[config.mk]
export PLATFORM = ihp-sg13g2
export DESIGN_NAME = cdb_arbiter
export DESIGN_NICKNAME = d
export VERILOG_FILES = /design/src/rtl/cdb_arbiter_pkg.sv /design/src/rtl/cdb_fifo.sv /design/src/rtl/cdb_arbiter.sv
export SDC_FILE = /design/constraint.sdc
export NUM_CORES = 1
export LEC_CHECK = 0
export ABC_AREA = 1
export BUFFER_PORTS_ARGS = -buffer_cell sg13g2_buf_2
export CORE_MARGIN = 30
export CORE_UTILIZATION = 35
export CTS_CLUSTER_DIAMETER = 80
export DETAILED_ROUTE_END_ITERATION = 10
export SYNTH_ARGS = -nofsm -noshare
export SYNTH_HDL_FRONTEND = slang
export SYNTH_SLANG_ARGS = --single-unit
[constraint.sdc]
create_clock -name clock -period 1.3 [get_ports clock]
set_input_delay 0.195 -clock clock [delete_from_list [all_inputs] [get_ports clock]]
set_output_delay 0.195 -clock clock [all_outputs]
set_load 0.01 [all_outputs]
[src/rtl/cdb_arbiter_pkg.sv]
// Shared definitions for the CDB arbiter: word format, register codes, source IDs, grant encoding.
// The optional statistics feature in cdb_arbiter is enabled by defining CDB_ARB_STATS_EN.
package cdb_arbiter_pkg;

   localparam int unsigned CDB_W       = 16;
   localparam logic [15:0] CDB_INVALID = 16'hFFFF;

   localparam int unsigned DEST_MSB  = 15;
   localparam int unsigned DEST_LSB  = 13;
   localparam int unsigned RSPOS_MSB = 12;
   localparam int unsigned RSPOS_LSB = 11;
   localparam int unsigned SRC_BIT   = 10;
   localparam int unsigned DATA_MSB  = 9;
   localparam int unsigned DATA_LSB  = 0;

   localparam logic [2:0] REG_R0 = 3'b100;
   localparam logic [2:0] REG_R1 = 3'b010;
   localparam logic [2:0] REG_R2 = 3'b001;

   localparam logic SRC_ULA  = 1'b1;
   localparam logic SRC_LDSD = 1'b0;

   // Encoding matches the cdb_grant port: bit1 = ULA, bit0 = ULA_ld_sd.
   typedef enum logic [1:0] {
      GntNone = 2'b00,
      GntLdsd = 2'b01,
      GntUla  = 2'b10
   } grant_e;

   function automatic logic word_valid(input logic [CDB_W-1:0] word);
      return word != CDB_INVALID;
   endfunction

endpackage

[src/rtl/cdb_fifo.sv]
// Per-source result FIFO: DEPTH entries, synchronous flush, no bypass from push to dout.
// Push while full and pop while empty are ignored.
module cdb_fifo
   import cdb_arbiter_pkg::*;
#(
   parameter int unsigned DEPTH = 2
) (
   input  logic             clock,
   input  logic             reset,
   input  logic             push,
   input  logic             pop,
   input  logic             flush,
   input  logic [CDB_W-1:0] din,
   output logic [CDB_W-1:0] dout,
   output logic             empty,
   output logic             full
);

   localparam int unsigned PW = (DEPTH > 1) ? $clog2(DEPTH) : 1;
   localparam int unsigned CW = $clog2(DEPTH + 1);

   logic [CDB_W-1:0] mem_q [DEPTH];
   logic [PW-1:0]    rd_ptr_q, rd_ptr_d;
   logic [PW-1:0]    wr_ptr_q, wr_ptr_d;
   logic [CW-1:0]    count_q, count_d;
   logic             do_push, do_pop;

   function automatic logic [PW-1:0] next_ptr(input logic [PW-1:0] ptr);
      return (ptr == PW'(DEPTH - 1)) ? '0 : ptr + 1'b1;
   endfunction

   assign empty   = (count_q == '0);
   assign full    = (count_q == CW'(DEPTH));
   assign do_push = push && !full && !flush;
   assign do_pop  = pop && !empty && !flush;
   assign dout    = mem_q[rd_ptr_q];

   always_comb begin
      rd_ptr_d = rd_ptr_q;
      wr_ptr_d = wr_ptr_q;
      count_d  = count_q;
      if (flush) begin
         rd_ptr_d = '0;
         wr_ptr_d = '0;
         count_d  = '0;
      end else begin
         if (do_push) begin
            wr_ptr_d = next_ptr(wr_ptr_q);
         end
         if (do_pop) begin
            rd_ptr_d = next_ptr(rd_ptr_q);
         end
         if (do_push && !do_pop) begin
            count_d = count_q + 1'b1;
         end else if (do_pop && !do_push) begin
            count_d = count_q - 1'b1;
         end
      end
   end

   always_ff @(posedge clock or posedge reset) begin
      if (reset) begin
         rd_ptr_q <= '0;
         wr_ptr_q <= '0;
         count_q  <= '0;
      end else begin
         rd_ptr_q <= rd_ptr_d;
         wr_ptr_q <= wr_ptr_d;
         count_q  <= count_d;
      end
   end

   // Storage needs no reset: dout is only consumed when the FIFO is non-empty.
   always_ff @(posedge clock) begin
      if (do_push) begin
         mem_q[wr_ptr_q] <= din;
      end
   end

endmodule

[src/rtl/cdb_arbiter.sv]
// Round-robin arbiter placing ULA and ULA_ld_sd results onto a registered 16-bit CDB.
// Define CDB_ARB_STATS_EN to add saturating conflict and stall-cycle counters.
module cdb_arbiter
   import cdb_arbiter_pkg::*;
#(
   parameter int unsigned DEPTH = 2
) (
   input  logic        clock,
   input  logic        reset,
   input  logic        flush,
   input  logic [15:0] ula_result,
   input  logic [15:0] ld_sd_result,
   output logic        ula_stall,
   output logic        ld_sd_stall,
   output logic [15:0] cdb,
   output logic [1:0]  cdb_grant
`ifdef CDB_ARB_STATS_EN
   ,
   output logic [15:0] stat_conflicts,
   output logic [15:0] stat_stall_cycles
`endif
);

   logic [CDB_W-1:0] ula_dout, ld_dout;
   logic             ula_empty, ld_empty;
   logic             ula_full, ld_full;
   logic             ula_push, ld_push;
   logic             ula_pop, ld_pop;
   logic             both_ne;

   grant_e           gnt;
   grant_e           grant_q, grant_d;
   logic [CDB_W-1:0] cdb_q, cdb_d;
   logic             last_q, last_d;

   assign ula_push = word_valid(ula_result) && !ula_full;
   assign ld_push  = word_valid(ld_sd_result) && !ld_full;
   assign both_ne  = !ula_empty && !ld_empty;

   cdb_fifo #(
      .DEPTH (DEPTH)
   ) u_ula_fifo (
      .clock (clock),
      .reset (reset),
      .push  (ula_push),
      .pop   (ula_pop),
      .flush (flush),
      .din   (ula_result),
      .dout  (ula_dout),
      .empty (ula_empty),
      .full  (ula_full)
   );

   cdb_fifo #(
      .DEPTH (DEPTH)
   ) u_ld_fifo (
      .clock (clock),
      .reset (reset),
      .push  (ld_push),
      .pop   (ld_pop),
      .flush (flush),
      .din   (ld_sd_result),
      .dout  (ld_dout),
      .empty (ld_empty),
      .full  (ld_full)
   );

   always_comb begin
      gnt = GntNone;
      if (!flush) begin
         if (both_ne) begin
            gnt = (last_q == SRC_LDSD) ? GntUla : GntLdsd;
         end else if (!ula_empty) begin
            gnt = GntUla;
         end else if (!ld_empty) begin
            gnt = GntLdsd;
         end
      end
   end

   assign ula_pop = (gnt == GntUla);
   assign ld_pop  = (gnt == GntLdsd);

   always_comb begin
      cdb_d   = CDB_INVALID;
      grant_d = gnt;
      last_d  = last_q;
      unique case (gnt)
         GntUla: begin
            cdb_d  = ula_dout;
            last_d = SRC_ULA;
         end
         GntLdsd: begin
            cdb_d  = ld_dout;
            last_d = SRC_LDSD;
         end
         default: ;
      endcase
   end

   always_ff @(posedge clock or posedge reset) begin
      if (reset) begin
         cdb_q   <= CDB_INVALID;
         grant_q <= GntNone;
         last_q  <= SRC_LDSD;
      end else begin
         cdb_q   <= cdb_d;
         grant_q <= grant_d;
         last_q  <= last_d;
      end
   end

   assign cdb         = cdb_q;
   assign cdb_grant   = grant_q;
   assign ula_stall   = ula_full;
   assign ld_sd_stall = ld_full;

`ifdef CDB_ARB_STATS_EN
   logic [15:0] conf_q, conf_d;
   logic [15:0] stall_cyc_q, stall_cyc_d;

   // Counters sample pre-edge FIFO state and survive flush.
   always_comb begin
      conf_d      = conf_q;
      stall_cyc_d = stall_cyc_q;
      if (both_ne && (conf_q != 16'hFFFF)) begin
         conf_d = conf_q + 16'd1;
      end
      if ((ula_full || ld_full) && (stall_cyc_q != 16'hFFFF)) begin
         stall_cyc_d = stall_cyc_q + 16'd1;
      end
   end

   always_ff @(posedge clock or posedge reset) begin
      if (reset) begin
         conf_q      <= '0;
         stall_cyc_q <= '0;
      end else begin
         conf_q      <= conf_d;
         stall_cyc_q <= stall_cyc_d;
      end
   end

   assign stat_conflicts    = conf_q;
   assign stat_stall_cycles = stall_cyc_q;
`endif

endmodule

# == Word level (Yosys, flattened, before mapping) ==
# Memories as Yosys holds them, arrays and structs flattened.
# Cells that the tools add are included.
# totals
out_inout_bits,20
regBits,27
mem_bits_rw,64
word_cells,87
input_bits,35
mem_count,2
# mem_list
memory,depth,word_bits,rd,rd_clocked_by_memory_dff,wr,line,rtl
u_ld_fifo.mem_q,2,16,1,0,1,cdb_fifo.sv:22,logic [CDB_W-1:0] mem_q [DEPTH];
u_ula_fifo.mem_q,2,16,1,0,1,cdb_fifo.sv:22,
# op_classes
n_eq_ne,6
n_reduce_logical,33
addsub,8
mux,29
# ops
op,count
"inequality test 16 bit, second input constant",2
case mux 16 bit (2 select lines),1
2-to-1 mux 2 bit,10
2-to-1 mux 1 bit,17
logical AND 1 bit,15
nonzero test 2 bit,5
logical NOT 1 bit,9
"== test 2 bit, second input constant",3
nonzero test 3 bit,2
"adder 1 bit, second input constant",4
"adder 2 x 1 -> 2 bit, second input constant",2
logical NOT 2 bit,2
"subtractor 2 x 1 -> 2 bit, second input constant",2
"== test 2 x 1 -> 1 bit, second input constant",1
case mux 1 bit (2 select lines),1

# == Logic depth before layout (Yosys ltp) ==
# Gate-level depths: netlist (run 1).
# depth
ltp_word,12
ltp_mapped,10
mapped_depth_nobuf,10

# == By module ==
# Synthesis (run 1) repeated with hierarchy kept, for this count alone.
# hier_totals
hier_cells,482
hier_area_um2,8055.9
# modules_own_cells
mod,instances,seq_area_each_um2,cells_per_inst,area_each_um2
cdb_fifo,2,1763.6,174,3070.0
cdb_arbiter,1,930.8,134,1916.0

# == Worst setup path before layout (run 1) ==
# No wires, ideal clock.
# synth_timing
path_kind,flip-flop to flip-flop
start,register u_ula_fifo.count_q[0]
end,register u_ula_fifo.count_q[0]
required_ps,1183
slack_ps,362
setup_ps,117
n_path_buf,1
arrival_ps,821
synth_period_minus_slack_ps,938
stages_incl_launch_ff,11
cell_sequence,dfrbpq_1 inv_4 nand2_2 nand2_2 a21oi_2 buf_8 nor3_2 nor2_2 nor2_2 nand2_1 nand2_1
# synth_between
elab_chain_len,12
elab_cells_between_ends,24
classes_between,add/sub (2); eq/ne (2); mux (6); reduce/logical (14)
# synth_rtl
element,line,rtl
start: declaration,cdb_fifo.sv:25,"logic [CW-1:0] count_q, count_d;"
start signal: assignment,cdb_fifo.sv:69,count_q <= count_d;
logical NOT 2 bit,cdb_fifo.sv:32,assign empty = (count_q == '0);
logical NOT 1 bit,"cdb_fifo.sv:35, cdb_arbiter.sv:38",
logical AND 1 bit,cdb_arbiter.sv:38,assign both_ne = !ula_empty && !ld_empty;
2-to-1 mux 2 bit,cdb_arbiter.sv:71,if (both_ne) begin
2-to-1 mux 2 bit,cdb_arbiter.sv:70,if (!flush) begin
== test 2 bit,cdb_arbiter.sv:81,assign ula_pop = (gnt == GntUla);
logical AND 1 bit (2 in series),cdb_fifo.sv:35,assign do_pop = pop && !empty && !flush;
logical NOT 1 bit,cdb_fifo.sv:53,if (do_push && !do_pop) begin
logical AND 1 bit,cdb_fifo.sv:53,
2-to-1 mux 2 bit,cdb_fifo.sv:53,
2-to-1 mux 2 bit,cdb_fifo.sv:42,if (flush) begin
# Several ways; a longest one is shown, not always the timed one. The select of a mux whose other input is x is not followed.
# A chain may end at the register's enable or synchronous reset.

# == Final worst setup path (run 1) ==
# layout_timing
start,register u_ula_fifo.count_q[0]
end,memory u_ula_fifo.mem_q[1][6]
# layout_between
elab_chain_len,7
# layout_rtl
element,line,rtl
== test 2 bit (*),cdb_fifo.sv:33,assign full = (count_q == CW'(DEPTH));
logical NOT 1 bit (*),"cdb_fifo.sv:34, cdb_arbiter.sv:36",
logical AND 1 bit,cdb_arbiter.sv:36,assign ula_push = word_valid(ula_result) && !ula_full;
logical AND 1 bit (*) (2 in series),cdb_fifo.sv:34,assign do_push = push && !full && !flush;
2-to-1 mux 1 bit (*),cdb_fifo.sv:75,if (do_push) begin
2-to-1 mux 1 bit (implied by the code) (*),cdb_fifo.sv:76,mem_q[wr_ptr_q] <= din;
end: declaration,cdb_fifo.sv:22,
# Mark *: on every way between the ends. The rest lies on a longest branch, timed or not.

==> results.py, run 1 <==
metrics = {
    "run_status": {
        "status": "complete, but fails checks",
        "violations": "max-fanout violations",
    },
    "timing": {
        "min_period_ns": 1.11,
        "fanout_violations": 1,
        "hold_viol": 0,
        "period_share": 0.856,
        "finalClockSkew_ns": 0.00988,
        "rsz0062_at_grt": "no",
        "maxSlewHeadroom": 0.901,
        "setup_viol": 0,
        "setup_tns_ns": 0,
        "fin_hold_ws_ns": 0.0990,
        "max_slew.worst_pin.slew_ns": 0.248,
        "fmax_mhz": 899,
        "maxSlewViolCount": 0,
    },
    "synth": {
        "synthMostInstantiatedCell": "nand2_1",
        "synth_area_leaders": "dfrbpq_1 57%, nand2_1 9.1%, o21ai_1 8.2%",
        "synthDominantCellAreaShare": 0.567,
        "synth_area_um2": 7860,
        "synth_top_area_cell": "dfrbpq_1",
        "synth_common_cells": "99 x nand2_1, 91 x dfrbpq_1, 71 x o21ai_1, 52 x inv_1, 31 x nor2b_1",
        "ys_seq_elements": 91,
        "synth_cell_types": 23,
        "syn-instance-count": 464,
        "ys.flop_type": "dfrbpq_1",
        "yosys_warnings": 1,
        "seq_area_frac_synth": 0.567,
        "avgSynthCellArea_um2": 16.9,
    },
    "layout": {
        "finalNetCount": 653,
        "drive_above_1_share": 0.177,
        "num_antenna_cells": 0,
        "syn2layout_area_growth_pct": 23.2,
    },
    "detailed_routing": {
        "wl_per_cell_um": 23.0,
        "routed_wirelength_um": 14300,
        "first_pass_iters": 4,
        "detail-route-antenna-nets": 0,
        "via_per_inst": 5.29,
        "first_iter_violations": 120,
        "drc": 0,
        "num_vias": 3287,
    },
    "clock_tree": {
        "clkLatencyLatePin_ns": 0.30,
        "cts_sinks": 91,
        "clockBufferDepth": 2,
        "ctsResizeCount": 0,
        "clk_pin_slew_worst_paths_ns": 0.03,
        "cts_made_buffers": 17,
        "clock-root-buffer": "buf_8",
        "cts_tree": "built",
        "hold_buffers": 0,
        "cts.htree.levels": 4,
        "cts_setup_buffers": 0,
    },
    "place": {
        "gp_congestion": 0.501,
        "io_buffers": 54,
        "dp_hpwl_um": 11700,
    },
    "grt": {
        "grt_start_max_net_pins": 17,
        "grt-ovfl-total": 0,
        "grt_pass1_vias": 3467,
        "grt_pass1_wl_um": 22300,
        "antenna_found_initial": 0,
        "track_usage": 0.0444,
    },
    "floorplan": {
        "core_um2": 22000,
        "ios": 55,
        "initial_utilization": 0.357,
        "die_h_um": 210,
        "die_area_um2": 44100,
        "dieWidth_um": 210,
        "taps": 0,
        "rows": 39,
    },
    "flow_run": {
        "drv_cap": 0,
    },
    "worst_setup_path": {
        "r2r_cells": 6,
        "critPathLaunchType": "flip-flop",
        "critPathMaxFanout": 8,
        "end_kind": "flip-flop",
        "cp.arrival_ns": 1.28,
        "critPathKind": "flip-flop to flip-flop",
        "required_ns": 1.47,
    },
    "pwr": {
        "power_density_nw_per_um2": 1180,
        "peakVddDrop_uv": 24200,
        "cellLeakagePower_nw": 821,
    },
    "min_path": {
        "holdCritPathClass": "input port to flip-flop",
        "hold_depth": 3,
    },
}
-- per-layer routing --
metal | vias to the layer above | global-route usage | wire length (µm)
Metal1 | 1814 | - | -
Metal5 | - | 0 | 0
Metal3 | 32 | 0.0685 | 6000
Metal2 | 1441 | 0.114 | 8160
Metal4 | 0 | 0 | 127
-- worst max-delay path, stage by stage (launching register included) --
cell and delay [ns]:
dfrbpq_1 0.25, o21ai_1 0.15, nor2_2 0.13, nand2_2 0.17, buf_8 0.13, buf_1 0.08
o21ai_1 0.08
-- report_power, final --
group | internal (mW) | switching [mW]
registers | 5.58 | 0.448
clock network | 1.85 | 0.830
logic | 1.30 | 1.41
total | 8.73 | 2.69
-- final cells by class --
cell class | instances | area (µm²)
repair buffers | 98 | 927
clock buffers | 17 | 749
clock inverters | 5 | 27.2
multi-input cells | 289 | 2730
inverters | 57 | 327
flip-flops and latches | 91 | 4460
fillers | 1358 | 12300
tie cells | 64 | 464
-- stage by stage --
| stage | util | total power, mW | cells | instance area (µm²) | setup slack (ns) |
|---|---|---|---|---|---|
| 4_1_cts | 0.440 | 11.5 | 621 | 9690 | 0.168 |
| 5_1_grt | 0.440 | 12.0 | 621 | 9690 | 0.0835 |
| 6_report | 0.440 | 11.4 | 621 | 9690 | 0.187 |
| 3_3_place_gp | 0.405 | 8.72 | 599 | 8910 | 0.105 |
| 2_1_floorplan | - | 7.90 | 527 | 8320 | 0.362 |
| 3_5_place_dp | 0.405 | 8.81 | 599 | 8910 | 0.112 |
-- path summary, 6_finish.rpt --
check	start	endpoint	slack [ns]
max reg2reg	u_ula_fifo.count_q[0]$_DFFE_PP0P_	u_ula_fifo.mem_q[1][6]$_DFFE_PP_	0.19
min in group asynchronous	reset	u_ula_fifo.count_q[1]$_DFFE_PP0P_	0.24
min reg2reg	u_ld_fifo.mem_q[0][7]$_DFFE_PP_	u_ld_fifo.mem_q[0][7]$_DFFE_PP_	0.29
min	ula_result[10]	u_ula_fifo.mem_q[1][10]$_DFFE_PP_	0.1
max in group asynchronous	reset	cdb[13]$_DFF_PP1_	0.73
max	u_ula_fifo.count_q[0]$_DFFE_PP0P_	u_ula_fifo.mem_q[1][6]$_DFFE_PP_	0.19
-- flip-flops by register name (all words and copies together) (netlist names) --
name / cells
u_ula_fifo.count_q: 2
cdb: 16
u_ld_fifo.mem_q: 32
cdb_grant: 2
last_q: 1
u_ula_fifo.wr_ptr_q: 1
u_ld_fifo.wr_ptr_q: 1
u_ld_fifo.rd_ptr_q: 1
u_ula_fifo.rd_ptr_q: 1
u_ld_fifo.count_q: 2
u_ula_fifo.mem_q: 32
-- cells by family (layout without fill, tap and decap cells) --
family | after synthesis | in the layout | share of synthesized area
compound gates | 105 | 105 | 0.133
xor+xnor | 4 | 4 | 0.00738
buf+inv | 83 | 177 | 0.0844
flops | 91 | 91 | 0.567
mux | 17 | 17 | 0.0392
other cells | 1 | 64 | 0.000923
simple gates | 163 | 163 | 0.168
-- cells in the final DEF, fill, tap and decap left out, types with 16 or more instances in the layout --
master    synthesis  routed
a21oi_1          17      17
buf_1             6      30
buf_16            0      16
buf_2            11      61
dfrbpq_1         91      91
inv_1            52      57
mux2_1           17      17
nand2_1          99      99
nor2b_1          31      31
o21ai_1          71      71
tiehi             1      64
No activity file was read; power rests on OpenSTA's default activity.
==> inputs of run 2 (changes only) <==
--- a/config.mk
+++ b/config.mk
@@ -5,7 +5,7 @@
 export SDC_FILE = /design/constraint.sdc
 export NUM_CORES = 1
 export LEC_CHECK = 0
-export ABC_AREA = 1
+export ABC_AREA = 0
 export BUFFER_PORTS_ARGS = -buffer_cell sg13g2_buf_2
 export CORE_MARGIN = 30
 export CORE_UTILIZATION = 35
==> run 2 against run 1 <==
The run still ends with max-fanout violations unresolved. Clock skew fell by 0.0047 ns. Combinational power fell by 8.1%. Sequential cell count is the same. Critical path depth down 3. Global-route usage about the same. Clock power about the same. Utilization is 0.36 points higher. Cell count shrank 26%. Die area fell by 3.7%. Via count decreased by 21%. Critical path type is now flip-flop to output port. Largest cell class unchanged.
==> results.py, run 2 <==
metrics = {
    "grt": {
        "grt-ovfl-total": 0,
        "use_metal3": 0.0706,
        "grt_use_metal2": 0.109,
        "track_usage": 0.0440,
        "antenna_found_initial": 0,
        "busiest_layer": "Metal2",
        "grt_pass1_vias": 2886,
        "use_metal4": 0,
        "grt_pass1_wl_um": 20300,
        "grt_start_max_net_pins": 17,
    },
    "synth": {
        "synth_compound_area_frac": 0.0494,
        "synth_area_leaders": "dfrbpq_1 60%, mux2_1 24%, a221oi_1 3.3%",
        "ys.flop_type": "dfrbpq_1",
        "synth_cell_types": 30,
        "synth_comb_area_leader": "multiplexers",
        "synthMuxAreaShare": 0.236,
        "yosys_warnings": 1,
        "yosys.area_share.simple": 0.0694,
        "synthDominantCellAreaShare": 0.598,
        "synth-xor-area-share": 0.00195,
        "synth_area_um2": 7450,
        "synth_top_area_cell": "dfrbpq_1",
        "seq_area_frac_synth": 0.598,
        "ys_seq_elements": 91,
        "synthMostInstantiatedCell": "mux2_1",
        "syn-instance-count": 301,
        "synth_common_cells": "97 x mux2_1, 91 x dfrbpq_1, 19 x inv_1, 17 x a221oi_1",
        "avgSynthCellArea_um2": 24.8,
    },
    "place": {
        "dp_hpwl_um": 10900,
        "pre_cts_ws_ns": 0.0135,
        "gp_congestion": 0.492,
        "dpl_cell_area_um2": 8490,
        "io_buffers": 54,
    },
    "clock_tree": {
        "cts_setup_buffers": 0,
        "clk_pin_slew_worst_paths_ns": 0.03,
        "clkLatencyLatePin_ns": 0.29,
        "cts_tree": "built",
        "clock-root-buffer": "buf_8",
        "hold_buffers": 0,
        "cts_made_buffers": 17,
        "cts.htree.levels": 4,
        "cts_sinks": 91,
        "clockBufferDepth": 2,
    },
    "layout": {
        "num_antenna_cells": 0,
        "final_common_cell": "mux2_1",
        "syn2layout_area_growth_pct": 24.4,
        "final_area_um2": 9270,
        "layout_common_cells": "97 x mux2_1, 91 x dfrbpq_1, 64 x tiehi",
        "drive_above_1_share": 0.203,
        "finalNetCount": 490,
        "utilization": 0.444,
        "nFillCells": 1233,
    },
    "floorplan": {
        "ios": 55,
        "die_h_um": 206,
        "initial_utilization": 0.357,
        "dieWidth_um": 206,
        "core_um2": 20900,
        "rows": 38,
        "taps": 0,
        "die_area_um2": 42400,
    },
    "worst_setup_path": {
        "cp.arrival_ns": 0.95,
        "required_ns": 1.11,
        "end_kind": "output port",
        "critPathKind": "flip-flop to output port",
        "critPathMaxFanout": 7,
        "critPathLaunchType": "flip-flop",
    },
    "timing": {
        "fanout_violations": 1,
        "min_period_ns": 1.15,
        "maxSlewHeadroom": 0.909,
        "setup_tns_ns": 0,
        "finalClockSkew_ns": 0.00521,
        "period_share": 0.881,
        "maxSlewViolCount": 0,
        "rsz0062_at_grt": "no",
        "fin_ws_ns": 0.155,
        "setup_viol": 0,
        "fmax_mhz": 873,
        "hold_viol": 0,
        "max_slew.worst_pin.slew_ns": 0.229,
    },
    "detailed_routing": {
        "first_pass_iters": 4,
        "wl_metal4_um": 194,
        "first_iter_violations": 141,
        "dr_wl_metal3_um": 5950,
        "routed_wirelength_um": 13600,
        "drt-metal2-wl_um": 7460,
        "detail-route-antenna-nets": 0,
        "num_vias": 2587,
        "wl_per_cell_um": 29.7,
        "via_per_inst": 5.65,
        "drc": 0,
    },
    "min_path": {
        "holdCritPathClass": "input port to flip-flop",
    },
    "pwr": {
        "power_mw": 11.2,
        "cellLeakagePower_nw": 785,
        "power_density_nw_per_um2": 1210,
        "peakVddDrop_uv": 20700,
    },
    "run_status": {
        "violations": "max-fanout violations",
        "status": "complete, but fails checks",
    },
    "flow_run": {
        "drv_cap": 0,
    },
}
==> run 2: where the power goes <==
part / switching, mW / internal, mW
combinational: 1.03 / 1.46
sequential: 0.454 / 5.55
clock: 0.836 / 1.85
total: 2.32 / 8.86
==> run 2: per-stage QoR <==
stage          hold WS (ns)  instances
2_1_floorplan         0.299        364
5_1_grt              0.0803        458
3_5_place_dp          0.311        436
4_1_cts              0.0844        458
6_report              0.110        458
3_3_place_gp          0.308        436
==> run 2: final cells by class <==
type                    instances  area [µm²]  share of cell area
inverters                      21         118              0.0127
tie cells                      64         464              0.0501
multi-input cells             172        2660               0.287
clock buffers                  17         749              0.0808
clock inverters                 5        27.2             0.00294
flip-flops and latches         91        4460               0.481
repair buffers                 88         791              0.0853
==> run 2: per-layer routing <==
metal	part of all wire	vias to the layer above
Metal1	-	1418
Metal2	0.55	1147
Metal3	0.44	22
Metal4	0.014	0
Metal5	0	-
==> run 2: path summary, 6_finish.rpt <==
check	slack (ns)	end	startpoint	cells past startpoint
max	0.15	ula_stall	u_ula_fifo.count_q[1]$_DFFE_PP0P_	3
min	0.11	u_ld_fifo.mem_q[1][7]$_DFFE_PP_	ld_sd_result[7]	2
max reg2reg	0.16	cdb[8]$_DFF_PP1_	u_ula_fifo.count_q[0]$_DFFE_PP0P_	5
min reg2reg	0.31	u_ld_fifo.mem_q[0][4]$_DFFE_PP_	u_ld_fifo.mem_q[0][4]$_DFFE_PP_	1
max in group asynchronous	0.75	cdb[12]$_DFF_PP1_	reset	3
min in group asynchronous	0.27	cdb[2]$_DFF_PP1_	reset	2
==> run 2: timing repair <==
item                                    in CTS  in global routing
pin swaps                                    0                  0
gates resized for setup                      1                  1
endpoints found under the setup margin       1                  3
gates cloned                                 0                  0
==> run 2: logic make-up (layout without fill, tap and decap cells) <==
| family | after synthesis | count (layout) |
|---|---|---|
| multiplexers | 97 | 97 |
| other | 1 | 64 |
| XOR/XNOR | 1 | 1 |
| AO/OA/AOI/OAI | 30 | 30 |
| AND/OR/NAND/NOR | 44 | 44 |
| flip-flops | 91 | 91 |
| buffers and inverters | 37 | 131 |
==> run 2: critical path: stages (launching register included) <==
cell,delay (ns)
dfrbpq_1,0.22
nor2b_2,0.24
buf_1,0.12
buf_2,0.08
==> inputs of run 3 (changes only) <==
--- a/config.mk
+++ b/config.mk
@@ -7,6 +7,7 @@
 export LEC_CHECK = 0
 export ABC_AREA = 0
 export BUFFER_PORTS_ARGS = -buffer_cell sg13g2_buf_2
+export CORE_ASPECT_RATIO = 1.4
 export CORE_MARGIN = 30
 export CORE_UTILIZATION = 35
 export CTS_CLUSTER_DIAMETER = 80
==> run 3 against run 2 <==
The flow still finishes with violations (max-fanout violations). Power increased by 0.21%. Critical path depth grew 2. Die area grew 0.59%. Global-route usage rose by 0.11 points. Non-clock buffer count is the same. Fmax down 1.1%. Critical path type is now flip-flop to flip-flop. Highest routed layer is now Metal5.
==> results.py, run 3 (same netlist as run 2, synthesis figures left out) <==
metrics = {
    "worst_setup_path": {
        "critical_path.max_stage_delay_ns": 0.23,
        "cp.arrival_ns": 1.31,
        "critPathLaunchType": "flip-flop",
        "end_kind": "flip-flop",
        "crit_family": "compound AO/OA/AOI/OAI gates",
        "cp.depth": 5,
        "crit_slowest_cell": "dfrbpq_1",
        "r2r_cells": 5,
        "critical_path.cell_chain": "o21ai_1 > nand2b_1 > nor2_2 > buf_1 > a221oi_1",
        "critPathMaxFanout": 8,
        "required_ns": 1.45,
        "critPathKind": "flip-flop to flip-flop",
        "worst-path-buf-inv": 1,
    },
    "timing": {
        "fanout_violations": 1,
        "setup_tns_ns": 0,
        "fin_hold_ws_ns": 0.0984,
        "maxSlewHeadroom": 0.907,
        "maxSlewViolCount": 0,
        "fmax_mhz": 863,
        "max_slew.worst_pin.slew_ns": 0.233,
        "min_period_ns": 1.16,
        "fin_ws_ns": 0.142,
        "setup_viol": 0,
        "finalClockSkew_ns": 0.00543,
        "rsz0062_at_grt": "no",
        "hold_viol": 0,
        "period_share": 0.891,
    },
    "detailed_routing": {
        "first_iter_violations": 129,
        "via_per_inst": 5.69,
        "drc": 0,
        "wl_per_cell_um": 29.7,
        "detail-route-antenna-nets": 0,
        "first_pass_iters": 4,
        "routed_wirelength_um": 13600,
        "num_vias": 2607,
    },
    "floorplan": {
        "core_um2": 20900,
        "initial_utilization": 0.357,
        "taps": 0,
        "dieWidth_um": 183,
        "rows": 45,
        "die_area_um2": 42700,
        "ios": 55,
        "die_h_um": 233,
    },
    "min_path": {
        "hold_depth": 2,
        "holdCritPathClass": "input port to flip-flop",
    },
    "place": {
        "pre_cts_ws_ns": 0.00731,
        "gp_congestion": 0.505,
        "io_buffers": 54,
        "dp_hpwl_um": 11100,
    },
    "pwr": {
        "power_mw": 11.2,
        "peakVddDrop_uv": 14900,
        "cellLeakagePower_nw": 784,
        "power_density_nw_per_um2": 1210,
    },
    "grt": {
        "grt_pass1_vias": 2950,
        "track_usage": 0.0451,
        "grt_pass1_wl_um": 20900,
        "antenna_found_initial": 0,
        "grt-ovfl-total": 0,
        "grt_start_max_net_pins": 17,
    },
    "flow_run": {
        "drv_cap": 0,
    },
    "run_status": {
        "status": "complete, but fails checks",
        "violations": "max-fanout violations",
    },
    "layout": {
        "syn2layout_area_growth_pct": 24.5,
        "drive_above_1_share": 0.205,
        "finalNetCount": 490,
        "layout_common_cells": "97 x mux2_1, 91 x dfrbpq_1, 64 x tiehi",
        "final_common_cell": "mux2_1",
        "num_antenna_cells": 0,
    },
    "clock_tree": {
        "cts_sinks": 91,
        "clockBufferDepth": 2,
        "cts_made_buffers": 17,
        "clock-root-buffer": "buf_8",
        "cts_setup_buffers": 0,
        "cts_tree": "built",
        "hold_buffers": 0,
        "cts.htree.levels": 4,
        "clkLatencyLatePin_ns": 0.30,
        "ctsResizeCount": 0,
        "clk_pin_slew_worst_paths_ns": 0.03,
    },
}
## run 3: cell types whose count changed in the layout (fill, tap and decap cells not counted)
cell,previous run,this run
buf_4,6,4
buf_2,60,61
buf_8,1,2
nor2_1,6,5
nor2_2,1,2
## run 3: path summary, 6_finish.rpt
kind | startpoint | slack (ns) | end
worst max-delay path | u_ld_fifo.count_q[1]$_DFFE_PP0P_ | 0.14 | cdb[3]$_DFF_PP1_
worst min-delay path | flush | 0.1 | u_ula_fifo.rd_ptr_q$_DFFE_PP0P_
worst max register to register | u_ld_fifo.count_q[1]$_DFFE_PP0P_ | 0.14 | cdb[3]$_DFF_PP1_
worst min register to register | u_ula_fifo.mem_q[0][0]$_DFFE_PP_ | 0.32 | u_ula_fifo.mem_q[0][0]$_DFFE_PP_
max in group asynchronous | reset | 0.78 | cdb[10]$_DFF_PP1_
min in group asynchronous | reset | 0.26 | u_ula_fifo.rd_ptr_q$_DFFE_PP0P_
## run 3: per-layer routing
metal / global-route usage / vias to the layer above / routed length [µm]
Metal5: 0 / - / 3
Metal4: 0 / 2 / 47
Metal1: - / 1425 / -
Metal3: 0.0629 / 16 / 5270
Metal2: 0.124 / 1164 / 8300
## run 3: power by group
part | internal [mW] | switching (mW)
Combinational | 1.47 | 1.06
Sequential | 5.55 | 0.442
Clock | 1.85 | 0.838
## run 3: per-stage QoR
stage                      util  instance area, µm²  instances
after floorplan               -                7910        364
after global placement    0.406                8500        436
after detailed placement  0.406                8500        436
after CTS                 0.444                9270        458
after global routing      0.444                9280        458
final                     0.444                9280        458
## run 3: layout make-up
| type | count | area [µm²] |
|---|---|---|
| Fill cell | 1236 | 11600 |
| Inverter | 21 | 118 |
| Timing Repair Buffer | 88 | 795 |
| Clock inverter | 5 | 27.2 |
| Clock buffer | 17 | 749 |
| Tie cell | 64 | 464 |
| Sequential cell | 91 | 4460 |
| Multi-Input combinational cell | 172 | 2670 |
